**src/rtl/puf_pkg.sv**
```systemverilog
// ---------------------------------------------------------------------------
// puf_pkg
// Shared definitions for the PUF response UART reporter: the controller state
// encoding and the fixed byte values that appear on the serial line.
// ---------------------------------------------------------------------------
package puf_pkg;

    typedef enum logic [2:0] {
        ST_IDLE      = 3'd0,
        ST_ARM       = 3'd1,
        ST_SEND_HDR  = 3'd2,
        ST_SEND_CHAL = 3'd3,
        ST_SEND_RESP = 3'd4,
        ST_ACK       = 3'd5,
        ST_WAIT_LOW  = 3'd6
    } state_t;

    // Frame header for a normal evaluation and for a timed-out evaluation.
    localparam logic [7:0] HDR_OK       = 8'hA5;
    localparam logic [7:0] HDR_ERR      = 8'h5A;
    // Response byte substituted when the PUF never reports done.
    localparam logic [7:0] RESP_TIMEOUT = 8'hEE;

endpackage

```
**src/rtl/uart_tx_byte.sv**
```systemverilog
// ---------------------------------------------------------------------------
// uart_tx_byte
// 8N1 serialiser: start bit (0), 8 data bits LSB first, stop bit (1), each
// held for CLKS_PER_BIT clocks.
//
// Ports
//   clk    : clock, rising edge
//   rst_n  : asynchronous active-low reset (line returns to idle high)
//   start  : load data and begin a byte; accepted whenever busy is low
//   data   : byte to send
//   busy   : byte in flight; drops during the last clock of the stop bit so a
//            following byte can start with no idle gap
//   tx     : serial line, idle high
// ---------------------------------------------------------------------------
module uart_tx_byte #(
    parameter int CLKS_PER_BIT = 1250
) (
    input  logic       clk,
    input  logic       rst_n,
    input  logic       start,
    input  logic [7:0] data,
    output logic       busy,
    output logic       tx
);

    localparam int CNT_W = (CLKS_PER_BIT > 1) ? $clog2(CLKS_PER_BIT) : 1;
    localparam logic [CNT_W-1:0] CNT_LAST = CNT_W'(CLKS_PER_BIT - 1);

    logic             active;
    logic [CNT_W-1:0] clk_cnt;
    logic [3:0]       bit_idx;   // 0 = start, 1..8 = data, 9 = stop
    logic [7:0]       shift;
    logic             tx_reg;
    logic             last_cycle;

    assign last_cycle = active && (bit_idx == 4'd9) && (clk_cnt == CNT_LAST);
    assign busy       = active && !last_cycle;
    assign tx         = tx_reg;

    always_ff @(posedge clk or negedge rst_n) begin
        if (!rst_n) begin
            active  <= 1'b0;
            clk_cnt <= '0;
            bit_idx <= 4'd0;
            shift   <= 8'h00;
            tx_reg  <= 1'b1;
        end else if (start && !busy) begin
            active  <= 1'b1;
            clk_cnt <= '0;
            bit_idx <= 4'd0;
            shift   <= data;
            tx_reg  <= 1'b0;
        end else if (active) begin
            if (clk_cnt == CNT_LAST) begin
                clk_cnt <= '0;
                if (bit_idx == 4'd9) begin
                    active  <= 1'b0;
                    bit_idx <= 4'd0;
                end else begin
                    bit_idx <= bit_idx + 4'd1;
                    // Leaving bit k: next is data bit k (k<8) or the stop bit.
                    tx_reg  <= (bit_idx == 4'd8) ? 1'b1 : shift[bit_idx[2:0]];
                end
            end else begin
                clk_cnt <= clk_cnt + 1'b1;
            end
        end
    end

endmodule

```
**src/rtl/puf_response_uart.sv**
```systemverilog
// ---------------------------------------------------------------------------
// puf_response_uart
// Arms a PUF, waits (with timeout) for its evaluation, then reports a 3-byte
// frame {header, challenge, response} over UART and strobes computer_ack to
// reset the PUF before the next evaluation.
//
// Ports
//   clk          : clock, rising edge
//   rst_n        : asynchronous active-low reset
//   run          : level request; each IDLE pass with run high starts a frame
//   challenge    : challenge applied to the PUF (asynchronous, synchronised)
//   response     : PUF response bits (asynchronous, synchronised)
//   done         : PUF evaluation complete (asynchronous, synchronised)
//   puf_enable   : high while armed (ARM state)
//   computer_ack : PUF reset/acknowledge strobe (ACK and WAIT_LOW)
//   tx           : UART line, idle high
//   busy         : high whenever the controller is not idle
//   sample_count : completed frames, wraps 255 -> 0
// ---------------------------------------------------------------------------
module puf_response_uart
    import puf_pkg::*;
#(
    parameter int CLKS_PER_BIT = 1250,
    parameter int ACK_CYCLES   = 4,
    parameter int TIMEOUT      = 65535
) (
    input  logic       clk,
    input  logic       rst_n,
    input  logic       run,
    input  logic [7:0] challenge,
    input  logic [7:0] response,
    input  logic       done,
    output logic       puf_enable,
    output logic       computer_ack,
    output logic       tx,
    output logic       busy,
    output logic [7:0] sample_count
);

    localparam int TO_W  = (TIMEOUT > 1) ? $clog2(TIMEOUT) : 1;
    localparam int ACK_W = (ACK_CYCLES > 1) ? $clog2(ACK_CYCLES) : 1;
    localparam logic [TO_W-1:0]  TO_LAST  = TO_W'(TIMEOUT - 1);
    localparam logic [ACK_W-1:0] ACK_LAST = ACK_W'(ACK_CYCLES - 1);

    state_t state, state_next;

    // Two-flop synchronisers for the PUF-side signals.
    logic       done_meta, done_sync;
    logic [7:0] chal_meta, chal_sync;
    logic [7:0] resp_meta, resp_sync;

    logic [TO_W-1:0]  to_cnt;
    logic [ACK_W-1:0] ack_cnt;
    logic [7:0]       chal_reg;
    logic [7:0]       resp_reg;
    logic             err_reg;    // current frame was produced by timeout
    logic [7:0]       count_reg;

    logic       tx_start;
    logic [7:0] tx_data;
    logic       tx_busy;

    logic arm_done, arm_timeout;
    assign arm_done    = done_sync;
    assign arm_timeout = !done_sync && (to_cnt == TO_LAST);

    uart_tx_byte #(
        .CLKS_PER_BIT (CLKS_PER_BIT)
    ) u_tx (
        .clk   (clk),
        .rst_n (rst_n),
        .start (tx_start),
        .data  (tx_data),
        .busy  (tx_busy),
        .tx    (tx)
    );

    always_ff @(posedge clk or negedge rst_n) begin
        if (!rst_n) begin
            state     <= ST_IDLE;
            done_meta <= 1'b0;
            done_sync <= 1'b0;
            chal_meta <= 8'h00;
            chal_sync <= 8'h00;
            resp_meta <= 8'h00;
            resp_sync <= 8'h00;
            to_cnt    <= '0;
            ack_cnt   <= '0;
            chal_reg  <= 8'h00;
            resp_reg  <= 8'h00;
            err_reg   <= 1'b0;
            count_reg <= 8'h00;
        end else begin
            state     <= state_next;
            done_meta <= done;
            done_sync <= done_meta;
            chal_meta <= challenge;
            chal_sync <= chal_meta;
            resp_meta <= response;
            resp_sync <= resp_meta;

            case (state)
                ST_IDLE: begin
                    to_cnt  <= '0;
                    ack_cnt <= '0;
                end
                ST_ARM: begin
                    if (arm_done) begin
                        chal_reg <= chal_sync;
                        resp_reg <= resp_sync;
                        err_reg  <= 1'b0;
                    end else if (arm_timeout) begin
                        chal_reg <= chal_sync;
                        resp_reg <= RESP_TIMEOUT;
                        err_reg  <= 1'b1;
                    end else begin
                        to_cnt <= to_cnt + 1'b1;
                    end
                end
                ST_SEND_RESP: begin
                    if (!tx_busy) begin
                        count_reg <= count_reg + 8'd1;
                        ack_cnt   <= '0;
                    end
                end
                ST_ACK: begin
                    ack_cnt <= ack_cnt + 1'b1;
                end
                default: ;
            endcase
        end
    end

    // Each byte is launched on the same edge that enters its SEND state, so
    // the serialiser is already busy on the first cycle of that state.
    always_comb begin
        state_next = state;
        tx_start   = 1'b0;
        tx_data    = 8'h00;
        case (state)
            ST_IDLE: begin
                if (run) state_next = ST_ARM;
            end
            ST_ARM: begin
                if (arm_done) begin
                    tx_start   = 1'b1;
                    tx_data    = HDR_OK;
                    state_next = ST_SEND_HDR;
                end else if (arm_timeout) begin
                    tx_start   = 1'b1;
                    tx_data    = HDR_ERR;
                    state_next = ST_SEND_HDR;
                end
            end
            ST_SEND_HDR: begin
                if (!tx_busy) begin
                    tx_start   = 1'b1;
                    tx_data    = chal_reg;
                    state_next = ST_SEND_CHAL;
                end
            end
            ST_SEND_CHAL: begin
                if (!tx_busy) begin
                    tx_start   = 1'b1;
                    tx_data    = resp_reg;
                    state_next = ST_SEND_RESP;
                end
            end
            ST_SEND_RESP: begin
                if (!tx_busy) state_next = ST_ACK;
            end
            ST_ACK: begin
                // A timed-out PUF never raised done, so there is nothing to wait for.
                if (ack_cnt == ACK_LAST) state_next = err_reg ? ST_IDLE : ST_WAIT_LOW;
            end
            ST_WAIT_LOW: begin
                if (!done_sync) state_next = ST_IDLE;
            end
            default: state_next = ST_IDLE;
        endcase
    end

    assign puf_enable   = (state == ST_ARM);
    assign computer_ack = (state == ST_ACK) || (state == ST_WAIT_LOW);
    assign busy         = (state != ST_IDLE);
    assign sample_count = count_reg;

endmodule

```
**config.mk**
```make
export PLATFORM = asap7
export DESIGN_NAME = puf_response_uart
export DESIGN_NICKNAME = d
export VERILOG_FILES = /design/src/rtl/puf_pkg.sv /design/src/rtl/uart_tx_byte.sv /design/src/rtl/puf_response_uart.sv
export SDC_FILE = /design/constraint.sdc
export NUM_CORES = 1
export LEC_CHECK = 0
export ABC_AREA = 1
export BUFFER_PORTS_ARGS = -buffer_cell BUFx2_ASAP7_75t_R
export CAP_MARGIN = 40
export CELL_PAD_IN_SITES_DETAIL_PLACEMENT = 1
export CELL_PAD_IN_SITES_GLOBAL_PLACEMENT = 1
export CORE_MARGIN = 1
export CORE_UTILIZATION = 30
export CORNER = WC
export DETAILED_ROUTE_END_ITERATION = 8
export PLACE_DENSITY_LB_ADDON = 0.1
export SYNTH_ARGS = -nofsm -noshare
export SYNTH_HDL_FRONTEND = slang
export SYNTH_SLANG_ARGS = --single-unit
```
**constraint.sdc**
```tcl
# times in ps, capacitances in fF
create_clock -name clk -period 460 [get_ports clk]
set_input_delay 0 -clock clk [delete_from_list [all_inputs] [get_ports clk]]
set_output_delay 0 -clock clk [all_outputs]
set_load 3 [all_outputs]
```
==> results.toml <==
[route]
drt_iter0_drc = 97
drtPass1Iterations = 4
ant_nets = 0
wl_m3_um = 855
drc = 0
maxUsedRoutingLayer = "M5"
wl_m4_um = 56
wl_m2_um = 677
wire_per_inst_um = 1.715
viasPerCell = 5.774
wirelength_mm = 1.621
via_count = 5456

[finish]
final_cells = 945
drive_gt1_frac = 0.3615
final_common_cell = "BUFx2"
final_nets = 842
largestRegisters = "to_cnt (16), u_tx.clk_cnt (11)"
largest_register_ffs = 16
area_growth_pct = 30.33
layout_common_cells = "181 x BUFx2, 105 x DFFASRHQNx1, 105 x TIEHIx1"
antenna_cells_inserted = 0
fin_util = 0.4006
regMostFlops = "to_cnt"

[grt]
grt_pass1_wl_mm = 2.693
grt_max_degree = 54
grt_pass1_vias = 5442
grt_overflow = 0
grt_util_all_layers = 0.06095

[status]
outcome = "complete, no violations"

[yosys]
yosys_register_bits = 105
synthArstFlopShare = 1.000
netlist_instances = 525
ys.flop_type = "DFFASRHQNx1"
yosysUniqueCellTypes = 33
synth_area_um2 = 79.32
seq_area_frac_synth = 0.5018
yosysWarningCount = 1
syn_area_per_cell_um2 = 0.1511

[placed_design]
finalWeightedCongestion = 0.5425
hpwl_mm = 1.118
portBuffers = 31
placed_cells_incl_taps = 824

[critical_path]
critPathBufInv = 2
crit_required_ps = 534
crit_chain = "BUFx2 -> AND2x2 -> NAND2x1 -> NOR2x1 -> NAND3x1 -> AOI21x1 -> AOI21x1 -> BUFx3 -> OAI21x1 -> NAND2x1"
cp_slowest_cell = "DFFASRHQNx1"
endpoint_kind = "flip-flop"
r2r-end = "u_tx.bit_idx[0]"
r2r-start = "u_tx.clk_cnt[9]"
start_kind = "flip-flop"
r2r_cells = 10
critPathTopFamily = "simple AND/OR/NAND/NOR gates"
cp_max_fo = 5
r2r_slack_ps = 18
worstSetupPathType = "flip-flop to flip-flop"
cp_slowest_stage_delay_ps = 105
cp_data_arrival_time_ps = 516

[run]
drv_cap = 0

[worst_hold_path]
hold_path_class = "input port to flip-flop"
hp-start = "response[4]"
min_to = "resp_meta[4]"
whs_path_depth = 6

[sta]
period_share = 0.9612
fmax_ghz = 2.262
max_slew_margin = 0.5556
worst_pin_slew_ps = 142.2
finalCriticalPeriod_ps = 442.1
worst_clock_skew_ps = 8.980
slew_viol_final = 0
setup_viol = 0
finalHoldViolations = 0

[die]
start_util = 0.3073
num_io_pins = 32
die_area_um2 = 333.4
row_count = 59
core_area_um2 = 258.1
die_x_um = 18.26
die_h_um = 18.26

[pwr]
p_leak_uw = 1.030
power_uw = 676.4
p_per_area_nw_per_um2 = 6543
peakVddDrop_v = 0.002100

[clock_tree]
clock_latency_ps = 101
cts_tree = "done"
clock-sinks = 105
cts_root_buf = "BUFx4"
clockBufferDepth = 2
clkTransAtPathRegs_ps = 55
cts_inserted_buffers = 9
cts_htree_levels = 3
-- metrics by stage --
stage / hold slack [ps] / setup slack, ps / TNS (ps) / cell area [um^2]
2_1_floorplan: -42.84 / -4.944 / -7.619 / 84.10
3_3_place_gp: 6.759 / 4.325 / 0 / 92.60
3_5_place_dp: 6.885 / 2.056 / 0 / 92.60
4_1_cts: 1.832 / 1.313 / 0 / 102.3
5_1_grt: 9.783 / -2.103 / -2.333 / 103.4
6_report: 20.06 / 17.86 / 0 / 103.4
-- cells in the mapped netlist (all sizes together) (12+ instances only) --
cell,number,area share
XOR2,12,0.024
BUF,13,0.022
DFFASRHQN,105,0.50
NOR2,49,0.056
AND3,22,0.024
NAND2,75,0.090
OA21,22,0.028
AND2,16,0.018
INV,74,0.043
OAI21,44,0.065
AOI21,19,0.028
AO21,38,0.042
-- cell families after synthesis --
logic type | share of synthesized area
other cells | 0.0005515
compound gates | 0.1796
buf+inv | 0.06415
simple gates | 0.2296
xor+xnor | 0.02426
flops | 0.5018
-- area by class of cell --
cell class,count,area [um^2]
Tap cell,118,3.441
Clock buffer,9,0.9185
Clock inverter,7,1.720
Timing Repair Buffer,195,14.70
Tie cell,105,4.593
Inverter,74,3.426
Fill cell,1613,154.7
Sequential cell,105,39.80
Multi-Input combinational cell,332,34.77
-- timing repair --
item                                    in CTS  in global routing
pin swaps                                    1                  4
hold buffers                                91                  1
setup buffers                                3                 10
endpoints found under the hold margin       72                  7
endpoints found under the setup margin      11                 23
-- how the worst max path moves through the flow --
stage                         start  slack, ps  depth (start not counted)              end
finish              u_tx.clk_cnt[9]         18                         10  u_tx.bit_idx[0]
global route        u_tx.clk_cnt[9]         -2                         10  u_tx.bit_idx[0]
CTS                        state[0]          1                          5             busy
detailed placement  u_tx.clk_cnt[2]          2                          9  sample_count[5]
global placement    u_tx.clk_cnt[2]          4                          9  sample_count[5]
floorplan                  state[0]         -5                         10        to_cnt[1]
-- where the power goes --
| part | internal (uW) | switching [uW] | total (uW) |
|---|---|---|---|
| combinational | 136 | 166 | 303 |
| sequential | 217 | 29.1 | 246 |
| clock | 40.1 | 87.3 | 127 |
-- tightest hold or removal path, cell delays in order --
cell and delay [ps]:
BUFx2 23, BUFx2 26, BUFx2 26, BUFx2 26, BUFx2 26, BUFx2 27
-- routing by layer --
layer	track usage	up-vias
M6	0	0
M4	0.01348	31
M7	0	-
M5	0.01511	0
M2	0.1378	3152
M3	0.1295	107
M1	-	2166
Note: power is estimated with default switching activity, not from simulation.
